==> config.mk <==
export PLATFORM = ihp-sg13g2
export DESIGN_NAME = wall_state_ctrl
export DESIGN_NICKNAME = d
export VERILOG_FILES = /design/src/rtl/wall_state_ctrl.sv
export SDC_FILE = /design/constraint.sdc
export NUM_CORES = 1
export LEC_CHECK = 0
export BUFFER_PORTS_ARGS = -buffer_cell sg13g2_buf_2
export CAP_MARGIN = 20
export CORE_AREA = 18 18 116 119
export DETAILED_ROUTE_END_ITERATION = 12
export DIE_AREA = 0 0 134 137
export GPL_ROUTABILITY_DRIVEN = 0
export GPL_TIMING_DRIVEN = 1
export PLACE_DENSITY_LB_ADDON = 0.12
export SLEW_MARGIN = 25
export SYNTH_ARGS = -nofsm -noshare
export SYNTH_HDL_FRONTEND = slang
export SYNTH_SLANG_ARGS = --single-unit
==> constraint.sdc <==
create_clock -name clk -period 3.07 [get_ports clk]
set_input_delay 0.7675 -clock clk [delete_from_list [all_inputs] [get_ports clk]]
set_output_delay 0.7675 -clock clk [all_outputs]
set_load 0.01 [all_outputs]
==> src/rtl/wall_state_ctrl.sv <==
// ---------------------------------------------------------------------------
// wall_state_ctrl
//
// Game-logic stage feeding the wall sprite renderers. Tracks the hit points
// and life state (ALIVE / FLASH / DYING / DEAD) of each defensive wall. It
// applies projectile hits from the collision logic and steps the per-wall
// flash timers on the frame tick. A wall flashes (freeze high) after every
// hit. Once its HP is exhausted and the final flash ends, it disappears
// (enable low).
//
// Optional feature macro: WALL_REGEN_EN
//   When defined, an ALIVE wall with 0 < HP < WALL_HP regains one HP every
//   REGEN_FRAMES frame ticks. When undefined, HP only ever decreases.
//
// Ports:
//   clk            in   1            system clock
//   rst_n          in   1            synchronous active-low reset
//   frame_tick     in   1            one-cycle pulse per frame
//   restart        in   1            one-cycle pulse; restores all walls
//   hit_valid      in   1            one-cycle pulse; a projectile hit a wall
//   hit_idx        in   3            index of the wall that was hit
//   hit_accepted   out  1            pulse; the hit changed wall state
//   wall_enable    out  NUM_WALLS    per-wall renderer enable
//   wall_freeze    out  NUM_WALLS    per-wall renderer freeze/flash
//   wall_hp        out  NUM_WALLS*4  packed HP; wall i at [4i+3:4i]
//   all_destroyed  out  1            high while every wall is DEAD
//
// All outputs are registered and reflect an input event one cycle later.
// ---------------------------------------------------------------------------
module wall_state_ctrl #(
    parameter int NUM_WALLS    = 4,
    parameter int WALL_HP      = 4,
    parameter int FLASH_FRAMES = 8,
    parameter int REGEN_FRAMES = 120
) (
    input  logic                   clk,
    input  logic                   rst_n,
    input  logic                   frame_tick,
    input  logic                   restart,
    input  logic                   hit_valid,
    input  logic [2:0]             hit_idx,
    output logic                   hit_accepted,
    output logic [NUM_WALLS-1:0]   wall_enable,
    output logic [NUM_WALLS-1:0]   wall_freeze,
    output logic [NUM_WALLS*4-1:0] wall_hp,
    output logic                   all_destroyed
);

    typedef enum logic [1:0] {
        ST_ALIVE = 2'd0,
        ST_FLASH = 2'd1,
        ST_DYING = 2'd2,
        ST_DEAD  = 2'd3
    } wall_state_t;

    localparam logic [3:0] HP_INIT    = 4'(WALL_HP);
    localparam logic [5:0] FLASH_INIT = 6'(FLASH_FRAMES);

    // Elaboration-time legality check of the configuration.
    if (NUM_WALLS < 1 || NUM_WALLS > 8 || WALL_HP < 1 || WALL_HP > 15 ||
        FLASH_FRAMES < 1 || FLASH_FRAMES > 63 ||
        REGEN_FRAMES < 1 || REGEN_FRAMES > 255) begin : g_bad_params
        $error("wall_state_ctrl: parameter out of range");
    end

    // Per-wall state
    wall_state_t r_state     [NUM_WALLS];
    wall_state_t w_state_nxt [NUM_WALLS];
    logic [3:0]  r_hp        [NUM_WALLS];
    logic [3:0]  w_hp_nxt    [NUM_WALLS];
    logic [5:0]  r_flash     [NUM_WALLS];
    logic [5:0]  w_flash_nxt [NUM_WALLS];
`ifdef WALL_REGEN_EN
    localparam logic [7:0] REGEN_LAST = 8'(REGEN_FRAMES - 1);
    logic [7:0]  r_regen     [NUM_WALLS];
    logic [7:0]  w_regen_nxt [NUM_WALLS];
`endif

    // Registered outputs and their next values
    logic                   r_hit_accepted;
    logic [NUM_WALLS-1:0]   r_wall_enable;
    logic [NUM_WALLS-1:0]   r_wall_freeze;
    logic [NUM_WALLS*4-1:0] r_wall_hp;
    logic                   r_all_destroyed;

    logic                   w_hit_accepted;
    logic [NUM_WALLS-1:0]   w_wall_enable;
    logic [NUM_WALLS-1:0]   w_wall_freeze;
    logic [NUM_WALLS*4-1:0] w_wall_hp;
    logic [NUM_WALLS-1:0]   w_hit_sel;

    // One-hot hit decode. An index >= NUM_WALLS matches no wall, so
    // out-of-range hits fall out naturally and are ignored.
    always_comb begin
        w_hit_sel = '0;
        for (int i = 0; i < NUM_WALLS; i++) begin
            w_hit_sel[i] = hit_valid && (int'(hit_idx) == i);
        end
    end

    // Next-state and next-output logic.
    // NOTE: every variable gets a default at the top of the block so that no
    // path leaves it unassigned; otherwise synthesis would infer a latch.
    always_comb begin
        w_hit_accepted = 1'b0;
        w_wall_enable  = '0;
        w_wall_freeze  = '0;
        w_wall_hp      = '0;
        for (int i = 0; i < NUM_WALLS; i++) begin
            w_state_nxt[i] = r_state[i];
            w_hp_nxt[i]    = r_hp[i];
            w_flash_nxt[i] = r_flash[i];
`ifdef WALL_REGEN_EN
            w_regen_nxt[i] = r_regen[i];
`endif
            if (restart) begin
                w_state_nxt[i] = ST_ALIVE;
                w_hp_nxt[i]    = HP_INIT;
                w_flash_nxt[i] = '0;
`ifdef WALL_REGEN_EN
                w_regen_nxt[i] = '0;
`endif
            end else begin
                case (r_state[i])
                    ST_ALIVE, ST_FLASH: begin
                        // A hit takes priority over the tick on this wall:
                        // the flash timer reloads instead of counting down.
                        if (w_hit_sel[i] && r_hp[i] != 4'd0) begin
                            w_hit_accepted = 1'b1;
                            w_hp_nxt[i]    = r_hp[i] - 4'd1;
                            w_flash_nxt[i] = FLASH_INIT;
                            w_state_nxt[i] = (r_hp[i] == 4'd1) ? ST_DYING : ST_FLASH;
`ifdef WALL_REGEN_EN
                            w_regen_nxt[i] = '0;
`endif
                        end else if (frame_tick) begin
                            if (r_state[i] == ST_FLASH) begin
                                if (r_flash[i] != 6'd0) begin
                                    w_flash_nxt[i] = r_flash[i] - 6'd1;
                                    if (r_flash[i] == 6'd1) begin
                                        w_state_nxt[i] = ST_ALIVE;
                                    end
                                end
                            end
`ifdef WALL_REGEN_EN
                            else if (r_hp[i] != 4'd0 && r_hp[i] < HP_INIT) begin
                                if (r_regen[i] == REGEN_LAST) begin
                                    w_hp_nxt[i]    = r_hp[i] + 4'd1;
                                    w_regen_nxt[i] = '0;
                                end else begin
                                    w_regen_nxt[i] = r_regen[i] + 8'd1;
                                end
                            end
`endif
                        end
                    end
                    ST_DYING: begin
                        if (frame_tick && r_flash[i] != 6'd0) begin
                            w_flash_nxt[i] = r_flash[i] - 6'd1;
                            if (r_flash[i] == 6'd1) begin
                                w_state_nxt[i] = ST_DEAD;
                            end
                        end
                    end
                    default: begin
                        // DEAD: hold with HP=0 until restart or reset.
                    end
                endcase
            end
            w_wall_enable[i]     = (w_state_nxt[i] != ST_DEAD);
            w_wall_freeze[i]     = (w_state_nxt[i] == ST_FLASH) ||
                                   (w_state_nxt[i] == ST_DYING);
            w_wall_hp[i*4 +: 4]  = w_hp_nxt[i];
        end
    end

    // State and output registers.
    // NOTE: sequential state uses non-blocking assignments so that every
    // register samples its inputs from before the clock edge.
    always_ff @(posedge clk) begin
        if (!rst_n) begin
            // The per-wall arrays are a handful of flops rather than a RAM,
            // so they are all cleared explicitly.
            for (int i = 0; i < NUM_WALLS; i++) begin
                r_state[i] <= ST_ALIVE;
                r_hp[i]    <= HP_INIT;
                r_flash[i] <= '0;
`ifdef WALL_REGEN_EN
                r_regen[i] <= '0;
`endif
            end
            r_hit_accepted  <= 1'b0;
            r_wall_enable   <= '1;
            r_wall_freeze   <= '0;
            r_wall_hp       <= {NUM_WALLS{HP_INIT}};
            r_all_destroyed <= 1'b0;
        end else begin
            for (int i = 0; i < NUM_WALLS; i++) begin
                r_state[i] <= w_state_nxt[i];
                r_hp[i]    <= w_hp_nxt[i];
                r_flash[i] <= w_flash_nxt[i];
`ifdef WALL_REGEN_EN
                r_regen[i] <= w_regen_nxt[i];
`endif
            end
            r_hit_accepted  <= w_hit_accepted;
            r_wall_enable   <= w_wall_enable;
            r_wall_freeze   <= w_wall_freeze;
            r_wall_hp       <= w_wall_hp;
            r_all_destroyed <= (w_wall_enable == '0);
        end
    end

    assign hit_accepted  = r_hit_accepted;
    assign wall_enable   = r_wall_enable;
    assign wall_freeze   = r_wall_freeze;
    assign wall_hp       = r_wall_hp;
    assign all_destroyed = r_all_destroyed;

endmodule

==> impl_results.md, run 1 <==
* Num tapcells at 0
* FF-to-FF Start: wall_hp[0]
* Library cells used by synthesis at 34
* Post-CTS setup buffers at 0
* CP Class: input port to flip-flop
* Via density at 5.73
* Clk slew on worst S/H paths at 0.03 ns
* # rows at 26
* First-pass iteration count of the detailed router at 4
* TritonCTS clock tree: done
* First-pass GRT wire length at 15.5 mm
* Failing checks: fanout limit
* Initial antenna violation count at 0
* Vias in the first global route at 2591
* Critical Path Sink: r_flash[3][4]
* Xor-xnor portion of the synthesized cell area at 3.14%
* Die X at 134 µm
* Dpl ws at 1.10 ns
* Most frequent cells in the layout: 58 x dfrbpq_1, 58 x tiehi, 34 x nor2_1, 33 x buf_2, 31 x a21oi_1
* Detail Placement HPWL at 7.37 mm
* Largest family of logic cells by synthesized area: simple AND/OR/NAND/NOR gates
* Setup crit start kind: input port
* Antenna cells at 0
* Crit. End Element: flip-flop
* Area delta synth->final at 19.7%
* DRC viols at 0
* Final slew viol count at 0
* Synth Cell Area at 5560 µm²
* GRT Overall Usage at 7.49%
* Synthesis Warnings at 1
* PostCTS Resize Cnt at 0
* Die ar. at 18400 µm²
* Sequential area share after synthesis at 51.1%
* Synth top area share at 51.1%
* Final cycle utilization of the critical path at 53.1%
* Final Util at 69.5%
* Core area at 9580 µm²
* Metal4 routed WL at 226 µm
* Critical Path Source: hit_idx[2]
* Biggest area consumer among synthesized cells: dfrbpq_1
* Critical path required time at 3.26 ns
* H-tree levels at 4
* Worst-Margin Slew at 0.462 ns
* Synth Register Bits at 58
* Largest net degree at the start of global routing at 17
* # setup viols final at 0
* Synth Instances at 342
* Total CTS buffers at 17
* Number of port buffers at 33
* Hold Fails Final Rpt at 0
* Post-Route WL at 9.51 mm
* Fin nets at 459
* Hold WC Path Type: flip-flop to flip-flop
* Area share of and/or/nand/nor cells after synthesis at 30.1%
* Avg Synthesized Cell Area at 16.2 µm²
* Lkg Pwr at 0.211 µW
* Maximum clock rate at 613 MHz
* Die height at 137 µm
* Worst r2r dst: r_flash[0][4]
* Sinks on Clock Net at 58
* Peak supply drop at 2.78 mV
* Synth area leaders: dfrbpq_1 51%, a21oi_1 5.1%, nor2_1 4.4%
* DRT antenna net count at 0
* RSZ-0062 raised after global routing: false
* WL per Instance at 20.9 µm
* Max-fanout violation count at 1
* Metal3 WL post-DR at 3.97 mm
* Total Neg Setup Slack at 0 ns
* Post-synthesis compound-gate area fraction at 10.9%
* Clock latency on the worst-skew pair at 0.33 ns
* Root buffer cell: buf_4
* Mux contribution to synthesized area at 0.327%
* PwrDens at 254 nW/µm²
* Final hold slack at 0.283 ns
* GRT Residual Overflow at 0
* Hold_buf cts at 0
* R2r setup slk at 1.72 ns
* Fillers at 481
* Worst r2r path cells at 5
* I/O Pins at 34
* Max cap viols at 0
* Maximum clock path buffer count at 2
* Slew headroom at 81.6%
* Worst EP arrival at 1.82 ns
* Final setup skew at 0.00436 ns
* Final setup margin at 1.44 ns
* Initial Util at 58.0%
* DR vias at 2608
* Outcome: finished, violations left
* CP max FO at 6
* Initial DRC Count at 217
* Fraction of layout cells with a size suffix above 1 at 13.2%
* Metal2 Wirelength at 5.31 mm
* Pwr Total at 1690 µW
* Fin crit period at 1.63 ns
## critical path, cell delays in order
cell and delay [ns]:
buf_2 0.07, nand2b_2 0.15, nor4_2 0.27, nor2_2 0.12, buf_1 0.13, or3_1 0.21
o21ai_1 0.11
## through the flow
step	instance area, µm²	cells
finish	6650	455
detailed placement	6230	432
CTS	6650	455
floorplan	5970	399
global route	6650	455
global placement	6230	432
## report_power, final
group	switching (µW)	internal, µW
clock network	216	397
registers	3.52	1010
logic	38.6	18.1
total	258	1430
## sequential cells by signal, summed over array words and instances, names as in the netlist
signal and flops:
wall_freeze 4, wall_enable 4, all_destroyed 1, hit_accepted 1, r_flash 24, r_state 8
wall_hp 15, r_hp 1
## layer usage
layer / up-vias / part of all wire, % / track usage, %
Metal1: 1401 / - / -
Metal3: 61 / 42 / 11.2
Metal5: - / 0 / 0
Metal4: 2 / 2.4 / 0
Metal2: 1144 / 56 / 19.6
## synth_stat cells
| library cell | count |
|---|---|
| or2_1 | 6 |
| buf_8 | 2 |
| nor2_2 | 2 |
| nand3_1 | 12 |
| inv_1 | 21 |
| nand2_1 | 22 |
| a221oi_1 | 5 |
| or3_1 | 4 |
| xor2_1 | 7 |
| buf_2 | 1 |
| nand3b_1 | 7 |
| nor2_1 | 34 |
| and2_1 | 6 |
| o21ai_1 | 22 |
| nand4_1 | 3 |
| mux2_1 | 1 |
| a22oi_1 | 1 |
| tiehi | 1 |
| nor4_2 | 5 |
| nor4_1 | 15 |
| buf_4 | 1 |
| or4_1 | 3 |
| a21o_1 | 2 |
| nand2b_2 | 1 |
| nor2b_1 | 11 |
| nand2_2 | 1 |
| and4_1 | 3 |
| a21oi_2 | 1 |
| nand2b_1 | 19 |
| nor3_1 | 22 |
| buf_1 | 7 |
| xnor2_1 | 5 |
| dfrbpq_1 | 58 |
| a21oi_1 | 31 |
## layout make-up
| cell class | count | area, µm² | share of cell area [%] |
|---|---|---|---|
| repair buffers | 44 | 379 | 5.70 |
| tie cells | 58 | 421 | 6.33 |
| clock buffers | 17 | 392 | 5.89 |
| multi-input cells | 251 | 2470 | 37.2 |
| clock inverters | 6 | 32.7 | 0.491 |
| flip-flops and latches | 58 | 2840 | 42.7 |
| inverters | 21 | 114 | 1.72 |
## how the worst min path moves through the flow
| stage | startpoint | end | slack, ns | depth (start not counted) |
|---|---|---|---|---|
| after detailed placement | r_flash[3][5] | r_flash[3][5] | 0.28 | 2 |
| final | r_flash[3][5] | r_flash[3][5] | 0.28 | 2 |
| after global placement | r_flash[3][5] | r_flash[3][5] | 0.27 | 2 |
| after floorplan | r_flash[3][5] | r_flash[3][5] | 0.25 | 2 |
| after CTS | r_flash[3][5] | r_flash[3][5] | 0.29 | 2 |
| after global routing | r_flash[2][5] | r_flash[2][5] | 0.31 | 2 |
## kinds of logic after synthesis
group | after synthesis
AOI/OAI and AO/OA | 62
and+or+nand+nor | 176
muxes | 1
xor gates and xnor gates | 12
buffers and inverters | 32
other | 1
DFF | 58
Note: power is estimated with default switching activity, not from simulation.
==> run 2, diff against run 1 <==
--- a/config.mk
+++ b/config.mk
@@ -7,9 +7,9 @@
 export LEC_CHECK = 0
 export BUFFER_PORTS_ARGS = -buffer_cell sg13g2_buf_2
 export CAP_MARGIN = 20
-export CORE_AREA = 18 18 116 119
+export CORE_AREA = 18 18 117 120
 export DETAILED_ROUTE_END_ITERATION = 12
-export DIE_AREA = 0 0 134 137
+export DIE_AREA = 0 0 135 138
 export GPL_ROUTABILITY_DRIVEN = 0
 export GPL_TIMING_DRIVEN = 1
 export PLACE_DENSITY_LB_ADDON = 0.12
==> constraint.sdc (replaced) <==
create_clock -name clk -period 1.7 [get_ports clk]
set_input_delay 0.425 -clock clk [delete_from_list [all_inputs] [get_ports clk]]
set_output_delay 0.425 -clock clk [all_outputs]
set_load 0.01 [all_outputs]
==> run 2 against run 1 <==
Against the previous run: the run still ends with fanout limit unresolved; non-clock buffer count increased by 4; register-to-register slack got worse by 1.4 ns; final area increased by 0.55%; largest power group unchanged; power increased by 81%; clock-buffer cell count unchanged; sequential share of layout area decreased by 0.23 points; critical path depth decreased by 2; largest cell class unchanged; critical path type is now flip-flop to flip-flop; first-iteration DRC count increased by 4.1%; hold slack improved by 0.0041 ns; die area increased by 1.5%; flip-flop and latch count unchanged.
==> impl_results.md, run 2 (same netlist as run 1, synthesis figures left out) <==
* Outcome: finished, violations left
* Failing checks: fanout limit
* Slew headroom at 82.4% (+0.85 points)
* Final Util at 69.2% (-0.30 points)
* Via density at 5.78 (+0.91%)
* Metal4 routed WL at 358 µm (+58%)
* Fillers at 488 (+1.5%)
* Fraction of layout cells with a size suffix above 1 at 13.9% (+0.76 points)
* Die height at 138 µm (+0.73%)
* Dpl ws at 0.162 ns (-0.936 ns)
* RSZ-0062 raised after global routing: false
* Clock latency on the worst-skew pair at 0.33 ns (about the same)
* Die ar. at 18600 µm² (+1.5%)
* Most frequent cells in the layout: 58 x dfrbpq_1, 58 x tiehi, 37 x buf_2, 34 x nor2_1, 31 x a21oi_1
* H-tree levels at 4 (unchanged)
* Peak supply drop at 3.83 mV (+38%)
* Metal2 Wirelength at 4.97 mm (-6.4%)
* Final cycle utilization of the critical path at 78.5%
* DRT antenna net count at 0 (unchanged)
* Hold Fails Final Rpt at 0 (unchanged)
* CP Class: flip-flop to flip-flop
* PwrDens at 458 nW/µm² (+80%)
* # setup viols final at 0 (unchanged)
* Seq pwr share at 60.1% (-0.2 points)
* Clk network pwr share at 36.5% (+0.2 points)
* # rows at 26 (unchanged)
* Final hold slack at 0.287 ns (+0.00414 ns)
* Crit-path slowest cell: nor4_1
* Maximum clock rate at 749 MHz
* Max-fanout violation count at 1 (unchanged)
* Num tapcells at 0 (unchanged)
* Sw power at 476 µW (+85%)
* WL per Instance at 20.8 µm (-0.27%)
* Largest register FFs at 24 (unchanged)
* GRT Residual Overflow at 0 (unchanged)
* Footprint of the multi-input gates at 2470 µm² (unchanged)
* Area delta synth->final at 20.4%
* Clk slew on worst S/H paths at 0.03 ns (about the same)
* Fin crit period at 1.34 ns
* Final slew viol count at 0 (unchanged)
* Worst EP arrival at 1.53 ns (-0.29 ns)
* Dpl cells at 436 (+0.93%)
* CP max FO at 7 (+1)
* Core area at 9670 µm² (+0.99%)
* TritonCTS clock tree: done
* Lkg Pwr at 0.216 µW (+2.4%)
* Pint at 2580 µW (+81%)
* Slowest Stage Delay on Critical Path at 0.32 ns (+0.05 ns)
* Critical path required time at 1.90 ns (-1.36 ns)
* Sw Share at 15.6% (+0.29 points)
* I/O Pins at 34 (unchanged)
* Total Neg Setup Slack at 0 ns (unchanged)
* Post-Layout Cell Count at 459 (+0.88%)
* Setup crit start kind: flip-flop
* PostCTS Resize Cnt at 0 (unchanged)
* Initial DRC Count at 226 (+4.1%)
* Maximum clock path buffer count at 2 (unchanged)
* Detail Placement HPWL at 7.28 mm (-1.3%)
* Sinks on Clock Net at 58 (unchanged)
* Post-CTS setup buffers at 0 (unchanged)
* Antenna cells at 0 (unchanged)
* Max cap viols at 0 (unchanged)
* Largest net degree at the start of global routing at 17 (unchanged)
* Crit path max-delay family: simple AND/OR/NAND/NOR gates
* DR vias at 2655 (+1.8%)
* Final setup skew at 0.00295 ns (-0.00141 ns)
* DRC viols at 0 (unchanged)
* Die X at 135 µm (+0.75%)
* Crit. End Element: flip-flop
* Hold_buf cts at 0 (unchanged)
* Initial Util at 57.4% (-0.57 points)
* Post-Route WL at 9.57 mm (+0.61%)
* Crit-path cells: nor4_1 > nor3_1 > o21ai_1 > nand3_1 > o21ai_1
* Root buffer cell: buf_4
* Initial antenna violation count at 0 (unchanged)
* First-pass iteration count of the detailed router at 4 (unchanged)
* Total CTS buffers at 17 (unchanged)
* Vias in the first global route at 2734 (+5.5%)
* Biggest register: r_flash
* Final setup margin at 0.365 ns (-1.07 ns)
* Comb power frac at 3.4% (about the same)
* First-pass GRT wire length at 15.8 mm (+2.1%)
* FF+latch area at 2840 µm² (unchanged)
* GRT Overall Usage at 7.52% (+0.024 points)
* Buf+Inv Stages, Crit Path at 0 (-2)
* Hold WC Path Type: flip-flop to flip-flop
* Number of port buffers at 33 (unchanged)
* Worst-Margin Slew at 0.441 ns (-0.0213 ns)
* Most numerous cell on the critical path: o21ai_1
* Metal3 WL post-DR at 4.18 mm (+5.2%)
* Fin nets at 463 (+0.87%)
==> run 2: cell types whose count changed in the layout (fill, tap and decap cells not counted) <==
cell / previous run / this run
buf_2: 33 / 37
==> run 2: power groups by stage <==
stage	registers [µW]	logic (µW)	clock network, µW
final	1840	105	1120
after global routing	1840	120	1200
after CTS	1840	104	1140
after detailed placement	1860	103	0
after global placement	1860	101	0
after floorplan	1860	71.3	0
==> run 2: cell type report <==
| cell class | instances | area share (%) |
|---|---|---|
| clock buffers | 17 | 5.86 |
| repair buffers | 48 | 6.21 |
| multi-input cells | 251 | 37.0 |
| flip-flops and latches | 58 | 42.5 |
| tie cells | 58 | 6.29 |
| clock inverters | 6 | 0.488 |
| inverters | 21 | 1.71 |
==> run 2: worst reg2reg max path: stages, from the launching register on <==
cell	delay (ns)
dfrbpq_1	0.24
nor4_1	0.32
nor3_1	0.15
o21ai_1	0.22
nand3_1	0.16
o21ai_1	0.12
==> run 2: final timing paths <==
path / start / to / slack [ns] / cells after the start
max: wall_hp[0] / r_flash[0][2] / 0.36 / 5
min: r_flash[3][5] / r_flash[3][5] / 0.29 / 2
max reg2reg: wall_hp[0] / r_flash[0][2] / 0.36 / 5
min reg2reg: r_flash[3][5] / r_flash[3][5] / 0.29 / 2
==> run 2: stage by stage <==
step / power (µW) / cell area [µm²]
2_1_floorplan: 1930 / 5970
3_5_place_dp: 1960 / 6260
6_report: 3060 / 6690
5_1_grt: 3160 / 6690
4_1_cts: 3080 / 6690
3_3_place_gp: 1960 / 6260
==> run 2: routing by layer <==
metal / track usage [%] / share of wire (%) / vias up
Metal1: - / - / 1413
Metal4: 0 / 3.7 / 5
Metal3: 11.9 / 44 / 56
Metal2: 18.8 / 52 / 1181
Metal5: 0 / 0.63 / -
==> run 3, diff against run 2 <==
==> constraint.sdc (replaced) <==
create_clock -name clk -period 1.27 [get_ports clk]
set_input_delay 0.3175 -clock clk [delete_from_list [all_inputs] [get_ports clk]]
set_output_delay 0.3175 -clock clk [all_outputs]
set_load 0.01 [all_outputs]
==> run 3 against run 2 <==
Against the previous run: the run still ends with fanout limit unresolved; clock-buffer cell count unchanged; power rose by 34%; global-route usage grew 0.27 points; critical path type unchanged.
==> impl_results.md, run 3 (same netlist as run 1, synthesis figures left out) <==
* Number of port buffers at 33 (unchanged)
* Peak supply drop at 5.74 mV (+50%)
* Metal3 WL post-DR at 4.10 mm (-1.9%)
* FF+latch area at 2840 µm² (unchanged)
* Initial Util at 57.4% (unchanged)
* # rows at 26 (unchanged)
* Fin nets at 501 (+8.2%)
* DRT antenna net count at 0 (unchanged)
* Die height at 138 µm (unchanged)
* First-pass GRT wire length at 16.3 mm (+2.7%)
* Biggest register: r_flash
* Detail Placement HPWL at 7.68 mm (+5.6%)
* TritonCTS clock tree: done
* Buf+Inv Stages, Crit Path at 1 (+1)
* DRC viols at 0 (unchanged)
* Vias in the first global route at 2775 (+1.5%)
* Dpl cells at 474 (+8.7%)
* GRT Residual Overflow at 0 (unchanged)
* Fraction of layout cells with a size suffix above 1 at 13.7% (-0.26 points)
* Worst r2r path cells at 6 (+1)
* H-tree levels at 4 (unchanged)
* Fillers at 470 (-3.7%)
* PwrDens at 586 nW/µm² (+28%)
* Fin crit period at 1.13 ns (-0.201 ns)
* Final setup skew at 0.00336 ns (+0.000408 ns)
* Worst EP arrival at 1.34 ns (-0.19 ns)
* Failing checks: fanout limit
* Largest register FFs at 24 (unchanged)
* Area post-placement at 6550 µm² (+4.6%)
* Die ar. at 18600 µm² (unchanged)
* Post-CTS setup buffers at 0 (unchanged)
* Max-fanout violation count at 1 (unchanged)
* Setup crit start kind: flip-flop
* Footprint of the multi-input gates at 2500 µm² (+1.3%)
* Cell area after layout at 7010 µm² (+4.8%)
* Most frequent cells in the layout: 58 x dfrbpq_1, 58 x tiehi, 48 x buf_1, 36 x buf_2, 34 x nor2_1
* Final hold slack at 0.242 ns (-0.0444 ns)
* Final cycle utilization of the critical path at 89.3% (+11 points)
* # setup viols final at 0 (unchanged)
* Clk slew on worst S/H paths at 0.03 ns (about the same)
* GRT Overall Usage at 7.78% (+0.27 points)
* Die X at 135 µm (unchanged)
* Hold worst-path end: wall_hp[4]
* I/O Pins at 34 (unchanged)
* Total CTS buffers at 17 (unchanged)
* Initial antenna violation count at 0 (unchanged)
* Largest net degree at the start of global routing at 17 (unchanged)
* Worst r2r dst: r_flash[1][3]
* R2r setup slk at 0.14 ns (-0.23 ns)
* Worst-Margin Slew at 0.284 ns (-0.157 ns)
* Sinks on Clock Net at 58 (unchanged)
* Metal2 Wirelength at 5.32 mm (+7.1%)
* Root buffer cell: buf_4
* Area delta synth->final at 26.2%
* FF-to-FF Start: r_state[1][1]
* First-pass iteration count of the detailed router at 4 (unchanged)
* Crit-path cells: nand2b_1 > a221oi_1 > buf_1 > nand2_1 > xor2_1 > a21oi_1
* Metal4 routed WL at 441 µm (+23%)
* Outcome: finished, violations left
* Lkg Pwr at 0.201 µW (-7.2%)
* Critical path depth in cells at 6 (+1)
* RSZ-0062 raised after global routing: false
* WHS Path Cells at 3 (+1)
* Slew headroom at 88.7% (+6.3 points)
* Maximum clock path buffer count at 2 (unchanged)
* WL per Instance at 19.9 µm (-4.6%)
* Worst min-delay path startpoint: rst_n
* Core area at 9670 µm² (unchanged)
* Num tapcells at 0 (unchanged)
* Crit. End Element: flip-flop
* Clock latency on the worst-skew pair at 0.33 ns (about the same)
* CP Class: flip-flop to flip-flop
* Antenna cells at 0 (unchanged)
* Via density at 5.53 (-4.3%)
* Final slew viol count at 0 (unchanged)
* Post-Route WL at 9.88 mm (+3.3%)
* Crit path max-delay family: compound AO/OA/AOI/OAI gates
* Critical path required time at 1.47 ns (-0.43 ns)
* Maximum clock rate at 882 MHz (+18%)
* Max cap viols at 0 (unchanged)
* Crit-path slowest cell: dfrbpq_1
* Hold Fails Final Rpt at 0 (unchanged)
* Initial DRC Count at 266 (+18%)
* CP max FO at 6 (-1)
* Hold WC Path Type: input port to flip-flop
* Post-Layout Cell Count at 497 (+8.3%)
* Hold_buf cts at 0 (unchanged)
* Slowest Stage Delay on Critical Path at 0.24 ns (-0.08 ns)
* DR vias at 2750 (+3.6%)
## run 3: per-layer routing
| layer | vias up | global-route usage (%) | share of wire [%] |
|---|---|---|---|
| Metal5 | - | 0 | 0.17 |
| Metal3 | 81 | 11.8 | 41 |
| Metal1 | 1487 | - | - |
| Metal4 | 3 | 0.0734 | 4.5 |
| Metal2 | 1179 | 20.1 | 54 |
## run 3: how the worst max path moves through the flow
| stage | start | end |
|---|---|---|
| after global placement | hit_idx[2] | r_flash[0][4] |
| final | r_state[1][1] | r_flash[1][3] |
| after global routing | wall_hp[5] | r_flash[1][5] |
| after floorplan | hit_idx[2] | r_flash[1][4] |
| after detailed placement | hit_idx[2] | r_flash[0][3] |
| after CTS | wall_hp[9] | r_flash[2][5] |
## run 3: power breakdown
part | total [µW] | switching [µW] | internal [µW]
logic | 155 | 98.2 | 56.3
clock network | 1490 | 530 | 961
registers | 2460 | 8.48 | 2450
## run 3: tightest hold or removal path, stage by stage
cell and delay [ns]:
buf_2 0.06, nand2b_1 0.10, a21oi_1 0.05
## run 3: area by class of cell
cell class / count / area share (%)
flip-flops and latches: 58 / 40.5
clock buffers: 17 / 5.59
tie cells: 58 / 6.01
repair buffers: 86 / 10.0
inverters: 21 / 1.63
clock inverters: 6 / 0.466
multi-input cells: 251 / 35.7
## run 3: stage by stage
step | setup WS (ns) | util, % | power, µW | setup TNS (ns)
final | 0.136 | 72.5 | 4110 | 0
after global routing | 0.00215 | 72.5 | 4250 | 0
after CTS | 0.0629 | 72.1 | 4130 | 0
after detailed placement | -0.0940 | 67.7 | 2640 | -0.423
after global placement | -0.0493 | 67.7 | 2630 | -0.199
after floorplan | 0.0191 | - | 2580 | 0
## run 3: timing repair
action	CTS	global route
endpoints found under the setup margin	0	14
resized for setup	0	3
endpoints found under the hold margin	0	0
